<file path="src/rtl/uart_tx_vo.sv">
`default_nettype none
// ============================================================================
// Module   : uart_tx_vo
// Brief    : UART transmitter with a runtime-variable bit period. Bytes written
//            on in/clk_in are queued in a small FIFO and sent as 8N1 or 8N2
//            frames on out. The bit period is taken from o (0 behaves as 1) and
//            is latched once per frame.
// Revision : 1.0 - initial release
// ============================================================================
module uart_tx_vo #(
    parameter int OW   = 4,
    parameter int FD   = 2,
    parameter int STOP = 1
) (
    input  logic          clk,
    input  logic          rst,
    input  logic [7:0]    in,
    input  logic          clk_in,
    input  logic [OW-1:0] o,
    output logic          out,
    output logic          busy,
    output logic          full,
    output logic          empty,
    output logic          ovf
);

    localparam int         c_DEPTH    = 1 << FD;
    localparam logic [FD:0] c_FULL_CNT = {1'b1, {FD{1'b0}}};
    localparam logic [2:0]  c_LAST_STOP = 3'(STOP - 1);

    typedef enum logic [1:0] {
        S_IDLE  = 2'd0,
        S_START = 2'd1,
        S_DATA  = 2'd2,
        S_STOP  = 2'd3
    } state_t;

    state_t        r_state_q, r_state_d;
    logic [7:0]    r_sr_q,    r_sr_d;
    logic [OW-1:0] r_per_q,   r_per_d;
    logic [OW-1:0] r_cnt_q,   r_cnt_d;
    logic [2:0]    r_idx_q,   r_idx_d;
    logic          r_out_q,   r_out_d;
    logic          r_busy_q,  r_busy_d;
    logic [FD-1:0] r_wptr_q,  r_wptr_d;
    logic [FD-1:0] r_rptr_q,  r_rptr_d;
    logic [FD:0]   r_count_q, r_count_d;
    logic          r_full_q,  r_full_d;
    logic          r_empty_q, r_empty_d;
    logic          r_ovf_q,   r_ovf_d;

    logic [7:0]    r_mem [c_DEPTH];

    logic          w_wr_en;
    logic          w_pop;
    logic          w_bit_end;
    logic [OW-1:0] w_per_new;

    // Write is accepted only when the FIFO is not full; a zero period behaves as one.
    assign w_wr_en   = clk_in & ~r_full_q;
    assign w_per_new = (o == '0) ? OW'(1) : o;
    assign w_bit_end = (r_cnt_q == (r_per_q - OW'(1)));

    // Next-state logic for the frame FSM and the FIFO bookkeeping.
    always_comb begin
        r_state_d = r_state_q;
        r_sr_d    = r_sr_q;
        r_per_d   = r_per_q;
        r_cnt_d   = r_cnt_q;
        r_idx_d   = r_idx_q;
        r_out_d   = r_out_q;
        r_busy_d  = r_busy_q;
        w_pop     = 1'b0;

        case (r_state_q)
            S_IDLE: begin
                r_out_d  = 1'b1;
                r_busy_d = 1'b0;
                if (!r_empty_q) begin
                    w_pop     = 1'b1;
                    r_sr_d    = r_mem[r_rptr_q];
                    r_per_d   = w_per_new;
                    r_cnt_d   = '0;
                    r_idx_d   = '0;
                    r_out_d   = 1'b0;
                    r_busy_d  = 1'b1;
                    r_state_d = S_START;
                end
            end
            S_START: begin
                if (w_bit_end) begin
                    r_cnt_d   = '0;
                    r_idx_d   = '0;
                    r_out_d   = r_sr_q[0];
                    r_state_d = S_DATA;
                end else begin
                    r_cnt_d = r_cnt_q + OW'(1);
                end
            end
            S_DATA: begin
                if (w_bit_end) begin
                    r_cnt_d = '0;
                    if (r_idx_q == 3'd7) begin
                        r_idx_d   = '0;
                        r_out_d   = 1'b1;
                        r_state_d = S_STOP;
                    end else begin
                        // Next bit is sr[1] because the shift lands on this same edge.
                        r_sr_d  = {1'b0, r_sr_q[7:1]};
                        r_out_d = r_sr_q[1];
                        r_idx_d = r_idx_q + 3'd1;
                    end
                end else begin
                    r_cnt_d = r_cnt_q + OW'(1);
                end
            end
            S_STOP: begin
                if (w_bit_end) begin
                    r_cnt_d = '0;
                    if (r_idx_q == c_LAST_STOP) begin
                        r_idx_d = '0;
                        if (!r_empty_q) begin
                            // Chain straight into the next start bit, no idle gap.
                            w_pop     = 1'b1;
                            r_sr_d    = r_mem[r_rptr_q];
                            r_per_d   = w_per_new;
                            r_out_d   = 1'b0;
                            r_busy_d  = 1'b1;
                            r_state_d = S_START;
                        end else begin
                            r_out_d   = 1'b1;
                            r_busy_d  = 1'b0;
                            r_state_d = S_IDLE;
                        end
                    end else begin
                        r_idx_d = r_idx_q + 3'd1;
                    end
                end else begin
                    r_cnt_d = r_cnt_q + OW'(1);
                end
            end
            default: begin
                r_out_d   = 1'b1;
                r_busy_d  = 1'b0;
                r_state_d = S_IDLE;
            end
        endcase

        r_wptr_d  = w_wr_en ? (r_wptr_q + FD'(1)) : r_wptr_q;
        r_rptr_d  = w_pop   ? (r_rptr_q + FD'(1)) : r_rptr_q;
        r_count_d = r_count_q;
        case ({w_wr_en, w_pop})
            2'b10:   r_count_d = r_count_q + 1'b1;
            2'b01:   r_count_d = r_count_q - 1'b1;
            default: r_count_d = r_count_q;
        endcase
        r_full_d  = (r_count_d == c_FULL_CNT);
        r_empty_d = (r_count_d == '0);
        r_ovf_d   = clk_in & r_full_q;
    end

    // State registers; reset abandons any frame and forces the line high at once.
    always_ff @(posedge clk or posedge rst) begin
        if (rst) begin
            r_state_q <= S_IDLE;
            r_sr_q    <= '0;
            r_per_q   <= OW'(1);
            r_cnt_q   <= '0;
            r_idx_q   <= '0;
            r_out_q   <= 1'b1;
            r_busy_q  <= 1'b0;
            r_wptr_q  <= '0;
            r_rptr_q  <= '0;
            r_count_q <= '0;
            r_full_q  <= 1'b0;
            r_empty_q <= 1'b1;
            r_ovf_q   <= 1'b0;
        end else begin
            r_state_q <= r_state_d;
            r_sr_q    <= r_sr_d;
            r_per_q   <= r_per_d;
            r_cnt_q   <= r_cnt_d;
            r_idx_q   <= r_idx_d;
            r_out_q   <= r_out_d;
            r_busy_q  <= r_busy_d;
            r_wptr_q  <= r_wptr_d;
            r_rptr_q  <= r_rptr_d;
            r_count_q <= r_count_d;
            r_full_q  <= r_full_d;
            r_empty_q <= r_empty_d;
            r_ovf_q   <= r_ovf_d;
        end
    end

    // FIFO storage; contents need no reset since the pointers gate every read.
    always_ff @(posedge clk) begin
        if (w_wr_en) begin
            r_mem[r_wptr_q] <= in;
        end
    end

    assign out   = r_out_q;
    assign busy  = r_busy_q;
    assign full  = r_full_q;
    assign empty = r_empty_q;
    assign ovf   = r_ovf_q;

endmodule
`default_nettype wire

</file>
<file path="config.mk">
export PLATFORM = ihp-sg13g2
export DESIGN_NAME = uart_tx_vo
export DESIGN_NICKNAME = d
export VERILOG_FILES = /design/src/rtl/uart_tx_vo.sv
export SDC_FILE = /design/constraint.sdc
export NUM_CORES = 1
export LEC_CHECK = 0
export ABC_AREA = 0
export ABC_CLOCK_PERIOD_IN_PS = 3700
export BUFFER_PORTS_ARGS = -buffer_cell sg13g2_buf_2
export CORE_ASPECT_RATIO = 0.5
export CORE_UTILIZATION = 50
export CTS_BUF_LIST = sg13g2_buf_4 sg13g2_buf_8
export CTS_CLUSTER_SIZE = 7
export DETAILED_ROUTE_END_ITERATION = 6
export PLACE_DENSITY = 0.77
export SLEW_MARGIN = 20
export SYNTH_ARGS = -nofsm -noshare
export SYNTH_HDL_FRONTEND = slang
export SYNTH_SLANG_ARGS = --single-unit
</file>
<file path="constraint.sdc">
create_clock -name clk -period 3.7 [get_ports clk]
set_input_delay 0.74 -clock clk [delete_from_list [all_inputs] [get_ports clk]]
set_output_delay 0.74 -clock clk [all_outputs]
set_load 0.02 [all_outputs]
</file>
<file path="ihp-sg13g2_excerpts/config.mk">
# Excerpt of ihp-sg13g2/config.mk
# The design's config.mk overrides what is set with ?=.
export DONT_USE_CELLS += \
sg13g2_lgcp_1 \
sg13g2_sighold \
sg13g2_slgcp_1 \
sg13g2_dfrbp_2
export MIN_ROUTING_LAYER    ?= Metal2
export MAX_ROUTING_LAYER    ?= Metal5
</file>
<file path="ihp-sg13g2_excerpts/tech.lef">
# Excerpt of ihp-sg13g2/lef/sg13g2_tech.lef
LAYER Metal1
  TYPE ROUTING ;
  DIRECTION HORIZONTAL ;
  PITCH 0.42 ;
  WIDTH 0.16 ;
END Metal1
LAYER Metal2
  TYPE ROUTING ;
  DIRECTION VERTICAL ;
  PITCH 0.48 ;
  WIDTH 0.20 ;
END Metal2
LAYER Metal3
  TYPE ROUTING ;
  DIRECTION HORIZONTAL ;
  PITCH 0.42 ;
  WIDTH 0.20 ;
END Metal3
LAYER Metal4
  TYPE ROUTING ;
  DIRECTION VERTICAL ;
  PITCH 0.48 ;
  WIDTH 0.20 ;
END Metal4
LAYER Metal5
  TYPE ROUTING ;
  DIRECTION HORIZONTAL ;
  PITCH 0.42 ;
  WIDTH 0.20 ;
END Metal5
# Excerpt of ihp-sg13g2/lef/sg13g2_stdcell.lef
SITE CoreSite
  CLASS CORE ;
  SIZE 0.48 BY 3.78 ;
END CoreSite
</file>
<file path="ihp-sg13g2_excerpts/setRC.tcl">
# Excerpt of ihp-sg13g2/setRC.tcl
# kohm/um and pF/um, for estimates until the routed wires are extracted.
set_layer_rc -layer Metal2 -resistance 2.53519E-03 -capacitance 1.69121E-04
set_layer_rc -layer Metal3 -resistance 1.54329E-03 -capacitance 1.82832E-04
set_layer_rc -layer Metal4 -resistance 6.31424E-04 -capacitance 1.66454E-04
set_layer_rc -layer Metal5 -resistance 6.84051E-04 -capacitance 8.57431E-05
set_wire_rc -signal -resistance 2.07259E-03 -capacitance 1.73072E-04
set_wire_rc -clock -resistance 2.48603E-03 -capacitance 1.44812E-04
</file>
<file path="ihp-sg13g2_excerpts/cells.lib">
/* An excerpt, not the whole library; the values are those that the flow read. It holds, for a
   selection of cell families, the type with the most instances after synthesis. Some cells of the
   worst setup path after layout are included. Some of that path's arcs have their delay table, in
   full. Of an arc's conditions, only those that set its delay on the path are kept. The other
   tables are samples, cut to their first index points. Everything else is left out. */
/* ihp-sg13g2/lib/sg13g2_stdcell_typ_1p20V_25C.lib */
library (sg13g2_stdcell_typ_1p20V_25C) {
  delay_model : table_lookup;
  capacitive_load_unit (1,pf);
  leakage_power_unit : "1pW";
  time_unit : "1ns";
  voltage_unit : "1V";
  nom_temperature : 25;
  nom_voltage : 1.2;
  operating_conditions (sg13g2_stdcell_typ_1p20V_25C) {
    process : 1;
    temperature : 25;
    voltage : 1.2;
  }
  lu_table_template (TIMING_DELAY_7x7ds1) {
    variable_1 : input_net_transition;
    variable_2 : total_output_net_capacitance;
  }
  power_lut_template (passive_POWER_7x1ds1) {
    variable_1 : input_transition_time;
  }
  cell (sg13g2_dfrbpq_1) {
    area : 48.9888;
    cell_leakage_power : 510.516;
    pin (Q) {
      direction : "output";
      function : "IQ";
      timing () {
        related_pin : "CLK";
        timing_sense : non_unate;
        timing_type : rising_edge;
        cell_fall (TIMING_DELAY_7x7ds1) {
          index_1 ("0.0186, 0.0966, 0.174, 0.3294, 0.6408, 1.263, 2.5074");
          index_2 ("0.001, 0.0234, 0.039, 0.0648, 0.108, 0.18, 0.3");
          values ( \
            "0.154285, 0.209118, 0.243731, 0.300859, 0.396453, 0.555453, 0.820278", \
            "0.191894, 0.246853, 0.281603, 0.338701, 0.434144, 0.593605, 0.857955", \
            "0.217177, 0.272107, 0.306819, 0.363899, 0.459339, 0.618299, 0.883161", \
            "0.253708, 0.308658, 0.343414, 0.400468, 0.495945, 0.654813, 0.919667", \
            "0.304544, 0.359502, 0.394272, 0.451322, 0.546755, 0.705678, 0.97054", \
            "0.373717, 0.428682, 0.463415, 0.520528, 0.615938, 0.774976, 1.03977", \
            "0.460282, 0.51517, 0.549932, 0.607023, 0.702482, 0.861511, 1.12629" \
          );
        }
      }
    }
    pin (CLK) {
      direction : "input";
      capacitance : 0.00276968;
      internal_power () {
        rise_power (passive_POWER_7x1ds1) {
          index_1 ("0.0186, 0.0966, 0.174");
          values ( \
            "0.0110468, 0.0106605, 0.0106869" \
          );
        }
      }
    }
    pin (D) {
      direction : "input";
      capacitance : 0.00141962;
    }
    pin (RESET_B) {
      direction : "input";
      capacitance : 0.00508666;
    }
    ff (IQ,IQN) {
      clear : "RESET_B'";
      clocked_on : "CLK";
      next_state : "D";
    }
  }
  cell (sg13g2_mux2_1) {
    area : 18.144;
    cell_leakage_power : 246.339;
    pin (X) {
      direction : "output";
      function : "(!S*A0)+(S*A1)";
    }
    pin (A0) {
      direction : "input";
      capacitance : 0.00278055;
    }
    pin (A1) {
      direction : "input";
      capacitance : 0.00288461;
    }
    pin (S) {
      direction : "input";
      capacitance : 0.00505031;
    }
  }
  cell (sg13g2_nand2_1) {
    area : 7.2576;
    cell_leakage_power : 81.2456;
    pin (Y) {
      direction : "output";
      function : "!(A*B)";
    }
    pin (A) {
      direction : "input";
      capacitance : 0.00288593;
    }
    pin (B) {
      direction : "input";
      capacitance : 0.00297812;
    }
  }
  cell (sg13g2_nor2_1) {
    area : 7.2576;
    cell_leakage_power : 82.9235;
    pin (Y) {
      direction : "output";
      function : "!(A+B)";
    }
    pin (A) {
      direction : "input";
      capacitance : 0.00304068;
    }
    pin (B) {
      direction : "input";
      capacitance : 0.00291906;
    }
  }
  cell (sg13g2_o21ai_1) {
    area : 9.072;
    cell_leakage_power : 126.64;
    pin (Y) {
      direction : "output";
      function : "!((A1+A2)*B1)";
    }
    pin (A1) {
      direction : "input";
      capacitance : 0.00337155;
    }
    pin (A2) {
      direction : "input";
      capacitance : 0.0033406;
    }
    pin (B1) {
      direction : "input";
      capacitance : 0.00320963;
    }
  }
  cell (sg13g2_xor2_1) {
    area : 14.5152;
    pin (X) {
      direction : "output";
      function : "(A^B)";
      timing () {
        related_pin : "B";
        timing_sense : positive_unate;
        timing_type : combinational;
        when : "!A";
        cell_fall (TIMING_DELAY_7x7ds1) {
          index_1 ("0.0186, 0.0966, 0.174, 0.3294, 0.6408, 1.263, 2.5074");
          index_2 ("0.001, 0.0234, 0.039, 0.0648, 0.108, 0.18, 0.3");
          values ( \
            "0.0809645, 0.141876, 0.177067, 0.234528, 0.330408, 0.490294, 0.756544", \
            "0.112178, 0.174534, 0.210026, 0.267472, 0.363279, 0.522967, 0.78912", \
            "0.133433, 0.197358, 0.233275, 0.290774, 0.386687, 0.546587, 0.812502", \
            "0.163567, 0.230612, 0.266597, 0.324382, 0.420676, 0.5805, 0.846538", \
            "0.203263, 0.277128, 0.313833, 0.37142, 0.467291, 0.6271, 0.893498", \
            "0.253888, 0.337879, 0.376417, 0.43392, 0.530161, 0.689753, 0.955462", \
            "0.313236, 0.417072, 0.460775, 0.52154, 0.618794, 0.779204, 1.04564" \
          );
        }
      }
    }
    pin (A) {
      direction : "input";
      capacitance : 0.00574527;
    }
    pin (B) {
      direction : "input";
      capacitance : 0.00513561;
    }
  }
}
</file>
======== After elaboration in Yosys (flattened, before gate mapping) ========
Memory sizes are Yosys's and may differ from the RTL's.
Cells that the tools add are included.
cells by class
  $add $sub $neg .......................... 7
  multipliers ............................. 0
  div/mod/pow operators ................... 0
  $lt $le $gt $ge ......................... 0
  equal/unequal tests ..................... 15
  shift operators ......................... 0
  mux-type cells .......................... 46
  bitwise gates (word level) .............. 3
  reductions and logical operators ........ 12
operator list
  cell                   count
  $mux W8                5
  $mux W4                6
  $pmux W8 S3            1
  $mux W3                6
  $pmux W4 S2            2
  $mux W1                14
  $ne A2 B2 Y1 const B   7
  $mux W2                6
  $pmux W3 S4            1
  $pmux W2 S4            1
  $reduce_and A4 Y1      2
  $add A3 B1 Y3 const B  2
  $eq A2 B2 Y1 const B   3
  $eq A3 B3 Y1 const B   2
  $logic_not A3 Y1       2
  $pmux W3 S2            1
  $reduce_and A6 Y1      1
  $reduce_and A5 Y1      1
  $add A2 B1 Y2 const B  2
  $add A4 B1 Y4 const B  1
  $eq A2 B1 Y1 const B   2
  $eq A4 B4 Y1           1
  $logic_not A4 Y1       1
  $pmux W1 S2            2
  other kinds (10)       11
word-level totals
  register bits ........................... 33
  latch bits .............................. 0
  bits in writable memories ............... 32
  memory bits (read-only) ................. 0
  input port bits ......................... 15
  output and inout bits ................... 5
  logic and storage cells ................. 97
  memories ................................ 1
memories
  memory  words  width  rd ports  clocked after Yosys merged registers in  write ports  line  source
  r_mem   4      8      1         0                                        1            52    logic [7:0] r_mem [c_DEPTH];

======== Logic depth before layout (Yosys ltp) ========
  depth in word-level cells ............... 7
  depth in mapped cells ................... 9
  mapped depth without buffers ............ 6

======== Worst setup path after synthesis ========
No wires, ideal clock.
  path kind ............................... input to register
  from .................................... in clk_in
  to ...................................... mem r_mem[1][0]
  setup time .............................. 122 ps
  arrival ................................. 1463 ps
  required time ........................... 3578 ps
  slack ................................... 2115 ps
  stages .................................. 4
  buffers on the path ..................... 0
  path through ............................ nor2b_1 nand2_1 nor2_2 mux2_1
between the ends
  word-level cells in the longest chain between the ends .. 3
ends and longest elaborated chain
  what                           line  source
  start, declared                18    input logic clk_in,
  $and A1 B1 Y1                  60    assign w_wr_en = clk_in & ~r_full_q;
  $mux W1                        197   if (w_wr_en) begin
  $mux W1 (not written as such)  198   r_mem[r_wptr_q] <= in;
  end, declared                  52
Every way passes these cells.

======== Final worst setup path ========
  from .................................... reg r_per_q[1]
  to ...................................... reg r_sr_q[3]
between the ends
  word-level cells in the longest chain between the ends .. 4
  elaborated cells on any way between the ends .. 5
  classes of those cells .................. 1 x add/sub; 3 x eq/ne; 1 x reduce/logical
ends and longest elaborated chain
  what                           line  source
  start, declared                40    logic [OW-1:0] r_per_q, r_per_d;
  start signal, assigned         181   r_per_q <= r_per_d;
  $sub A4 B1 Y4 *                62    assign w_bit_end = (r_cnt_q == (r_per_q - OW'(1)));
  $eq A4 B4 Y1 *                 62
  $ne A2 B2 Y1 (no line)         -
  $reduce_and A5 Y1 (no line) *  -
  end signal, assigned           180   r_sr_q <= r_sr_d;
  end, declared                  39    logic [7:0] r_sr_q, r_sr_d;
Every way passes the cells marked *; elsewhere a longest branch is shown, timed or not.
A chain may end at the register's enable or synchronous reset.

======== Use of the excerpt's cells after synthesis ========
cells by type
  cell              count  total area (um^2)
  dfrbpq_1          65     3184.3
  mux2_1            57     1034.2
  o21ai_1           13     117.9
  nand2_1           13     94.3
  nor2_1            13     94.3
  xor2_1            3      43.5
  other types (29)  108    1364.4
  total             272    5933.1

======== Cell delays on the worst setup path of the routed design ========
With extracted wires. A load is pins plus wire; the timer also models wire resistance, so a delay can differ from the table's value at that load.
launch
  path kind ............................... register to register
  clock arrival at the launching flip-flop .. 0.2209 ns
arcs
  cell      pins    edge in and out  wire delay to the input (ns)  input transition (ns)  output load (pF)  arc delay (ns)
  dfrbpq_1  CLK->Q  rise->fall       0.0000                        0.0278                 0.0136            0.1896
  nand2b_2  A_N->Y  fall->fall       0.0001                        0.0500                 0.0146            0.1303
  xor2_1    B->X    fall->fall       0.0002                        0.0650                 0.0048            0.1100
  a221oi_1  B1->Y   fall->rise       0.0000                        0.0550                 0.0404            0.4598
  nor2_2    A->Y    rise->fall       0.0010                        0.5506                 0.0228            0.1987
  a22oi_1   B2->Y   fall->rise       0.0001                        0.1445                 0.0548            0.4187
  mux2_1    S->X    rise->fall       0.0012                        0.4771                 0.0044            0.2551
end of the path
  arrival ................................. 1.9857 ns
  required time ........................... 3.8046 ns
  slack ................................... 1.8189 ns

==> Implementation_results.wiki <==
{| class="wikitable"
! Metric !! Value
|-
| Cells after synthesis || 272
|-
| Maximum net fanout on the critical path || 8
|-
| Number of max-fanout violations in the final report || 1
|-
| Top cells by instance count after synthesis || dfrbpq_1 (65), mux2_1 (57), nand2_1 (13), nor2_1 (13), o21ai_1 (13)
|-
| Portion of the post-synthesis area used by sequential elements || 53.67%
|-
| Initial antenna violation count || 0
|-
| Clk pin slew, worst setup/hold paths || 0.03 ns
|-
| Total clock sinks || 65
|-
| TritonCTS buffer count || 17
|-
| Min Hold Slack || 0.2831 ns
|-
| Min-Delay Path Class || reg2reg
|-
| Library cell occupying the most area in the post-synthesis netlist || dfrbpq_1
|-
| Routed vias/inst || 5.978
|-
| Number of setup violations in the final report || 0
|-
| First-pass GRT wire length || 13900 um
|-
| Post-synthesis cell type count || 35
|-
| Post-synthesis register bit count || 65
|-
| Most frequent cell after synthesis || dfrbpq_1
|-
| Worst slew margin relative to its limit || 78.04%
|-
| DIE AREA || 21180 um^2
|-
| Worst slew pin tran || 0.5506 ns
|-
| Total number of yosys warnings || 1
|-
| Share of cells above drive strength 1 || 12.85%
|-
| Diodes inserted || 0
|-
| Insertion delay to the later sink of the worst-skew pair || 0.22 ns
|-
| Final estimated routing congestion in global placement || 0.4534
|-
| Number of cells on the worst reg-to-reg path || 6
|-
| Final Max Slew Viols || 0
|-
| Hold buffers post-CTS || 0
|-
| Number of well taps || 0
|-
| Core Region || 11610 um^2
|-
| Y dimension of the die || 112.0 um
|-
| Worst clock skew || 0.005088 ns
|-
| Dominant cells by area after synthesis || dfrbpq_1 (54%), mux2_1 (17%), mux4_1 (5.1%)
|-
| Final worst path period share || 50.84%
|-
| End of the worst register-to-register path || r_sr_q[3]$_DFFE_PP0P_
|-
| TNS Setup || 0 ns
|-
| Peak supply drop || 1.831 mV
|-
| Most instantiated flip-flop cell in the synthesis netlist || dfrbpq_1
|-
| Number of design rule violations left after detail routing || 0
|-
| Effective utilization at floorplan || 51.09%
|-
| Global Route Usage Sum || 5.827%
|-
| CP Data Required Time || 3.80 ns
|-
| Tmin final || 1.881 ns
|-
| Total via count after detailed routing || 2140
|-
| CP Launch Type || flop
|-
| Depth of the CTS H-tree || 4
|-
| Hold Path Stages || 1
|-
| Layout filler cell count || 564
|-
| First DRT Iteration DRCs || 69
|-
| Total gr overflow || 0
|-
| CTS tree || done
|-
| Combined area of the multi-input logic cells || 2556 um^2
|-
| Number of port buffers || 19
|-
| Worst hold path endpoint || r_rptr_q[1]$_DFFE_PP0P_
|-
| Upper clock frequency limit || 531.6 MHz
|-
| Reg2Reg Launch Point || r_per_q[1]$_DFFE_PP0P_
|-
| DRT antenna net count || 0
|-
| Arr. time, crit path || 1.99 ns
|-
| Power density over the cells || 453.9 nW/um^2
|-
| Post-CTS setup-driven buffer insertion count || 0
|-
| Min-delay src || r_rptr_q[1]$_DFFE_PP0P_
|-
| Type of element capturing the critical path || flop
|-
| Number of search-and-repair iterations in the first detailed-routing pass || 4
|-
| Floorplan die width || 189.1 um
|-
| Detailed placer's ending HPWL || 6168 um
|-
| Number of global-route vias before repair || 2238
|-
| Total count of hold-check failures in the final report || 0
|-
| Violations in the final reports || max-fanout violations
|-
| Synth-to-Final Area Change || 14.43%
|-
| Buffer levels on the longest clock path || 2
|-
| # rows || 20
|-
| Count of nets after finishing || 360
|-
| Average wire per standard cell || 23.89 um
|-
| Max-cap violation count || 0
|-
| Largest net degree at the start of global routing || 17
|-
| Boundary Pins || 20
|-
| Reg2Reg Setup Slack || 1.82 ns
|-
| Sequential cell area || 3184 um^2
|-
| RSZ-0062 raised after global routing || false
|-
| Synthesized cell area || 5933 um^2
|-
| Root Buffer Master || buf_8
|-
| Share of the core filled with cells in the final layout || 58.47%
|-
| Routed wire length || 8554 um
|-
| Post-cts repair resize count || 0
|-
| Run status || complete, but fails checks
|-
| Class of the most critical setup path || reg2reg
|-
| Post-synthesis area per instance || 21.81 um^2
|-
| Synth top area share || 53.67%
|-
| Standby leakage power || 348.2 nW
|}
## per-layer routing
metal,vias up,GRT usage [%],routed length (um)
Metal1,1151,-,-
Metal2,969,14.96,4859
Metal3,20,9.132,3637
Metal4,0,0,57
Metal5,-,0,0
## power by group
group / internal, mW / switching [mW]
Clock: 0.346 / 0.210
Sequential: 1.43 / 0.151
Combinational: 0.537 / 0.404
Total: 2.32 / 0.765
## sequential cells by signal, summed over array words and instances (netlist names)
signal,cells
r_mem,32
r_sr_q,8
r_cnt_q,4
r_per_q,4
r_count_q,3
r_idx_q,3
r_rptr_q,2
r_state_q,2
r_wptr_q,2
busy,1
empty,1
full,1
out,1
ovf,1
## kinds of logic (layout without fill, tap and decap cells)
logic type      after synthesis  in the layout  synth area share [%]
compound gates               28             28                 4.739
xor+xnor                     12             12                 2.936
buf+inv                      21             76                 3.119
flops                        65             65                 53.67
mux                          67             67                 23.24
other cells                   1             32                0.1223
simple gates                 78             78                 12.17
## cell usage in the layout, fill, tap and decap left out, drive strengths merged
cell type,netlist,final
a221oi,2,2
xnor2,9,9
buf,9,49
nor2,16,16
nand4,3,3
inv,12,27
and4,1,1
nand2b,3,3
and3,3,3
nor4,1,1
mux4,8,8
a22oi,1,1
nand3b,3,3
a21oi,8,8
xor2,3,3
and2,12,12
nor3,12,12
nand2,14,14
tiehi,1,32
or2,1,1
nand3,6,6
nor2b,3,3
dfrbpq,65,65
a21o,4,4
mux2,59,59
o21ai,13,13
## worst max-delay path, stage by stage, from the launching register on
cell and delay, ns:
dfrbpq_1 0.19, nand2b_2 0.13, xor2_1 0.11, a221oi_1 0.46, nor2_2 0.20, a22oi_1 0.42
mux2_1 0.26
## layout make-up
cell class                 instances  area share, %
sequential                        65          46.90
inverter                          12         0.9888
multi-input combinational        185          37.65
clock inverter                    15          1.203
timing repair buffer              32          3.928
tie                               32          3.421
clock buffer                      17          5.906
## stage by stage
step / std cells / power, mW / setup slack (ns) / area (um^2)
global route: 358 / 3.235 / 1.678 / 6789
CTS: 358 / 3.089 / 1.818 / 6789
detailed placement: 326 / 2.527 / 1.826 / 6307
floorplan: 303 / 2.349 / 2.115 / 6158
finish: 358 / 3.081 / 1.819 / 6789
global placement: 326 / 2.487 / 1.890 / 6307
## worst max path at each step
stage	start	endpoint	slack (ns)	cells after the start
finish	r_per_q[1]$_DFFE_PP0P_	r_sr_q[3]$_DFFE_PP0P_	1.82	6
floorplan	clk_in	r_mem[1][0]$_DFFE_PP_	2.12	4
global placement	r_per_q[1]$_DFFE_PP0P_	r_sr_q[3]$_DFFE_PP0P_	1.89	6
global route	r_per_q[1]$_DFFE_PP0P_	r_sr_q[5]$_DFFE_PP0P_	1.68	6
CTS	r_per_q[1]$_DFFE_PP0P_	r_sr_q[3]$_DFFE_PP0P_	1.82	6
detailed placement	r_per_q[1]$_DFFE_PP0P_	r_sr_q[7]$_DFFE_PP0P_	1.83	6
No activity file was read; power rests on OpenSTA's default activity.
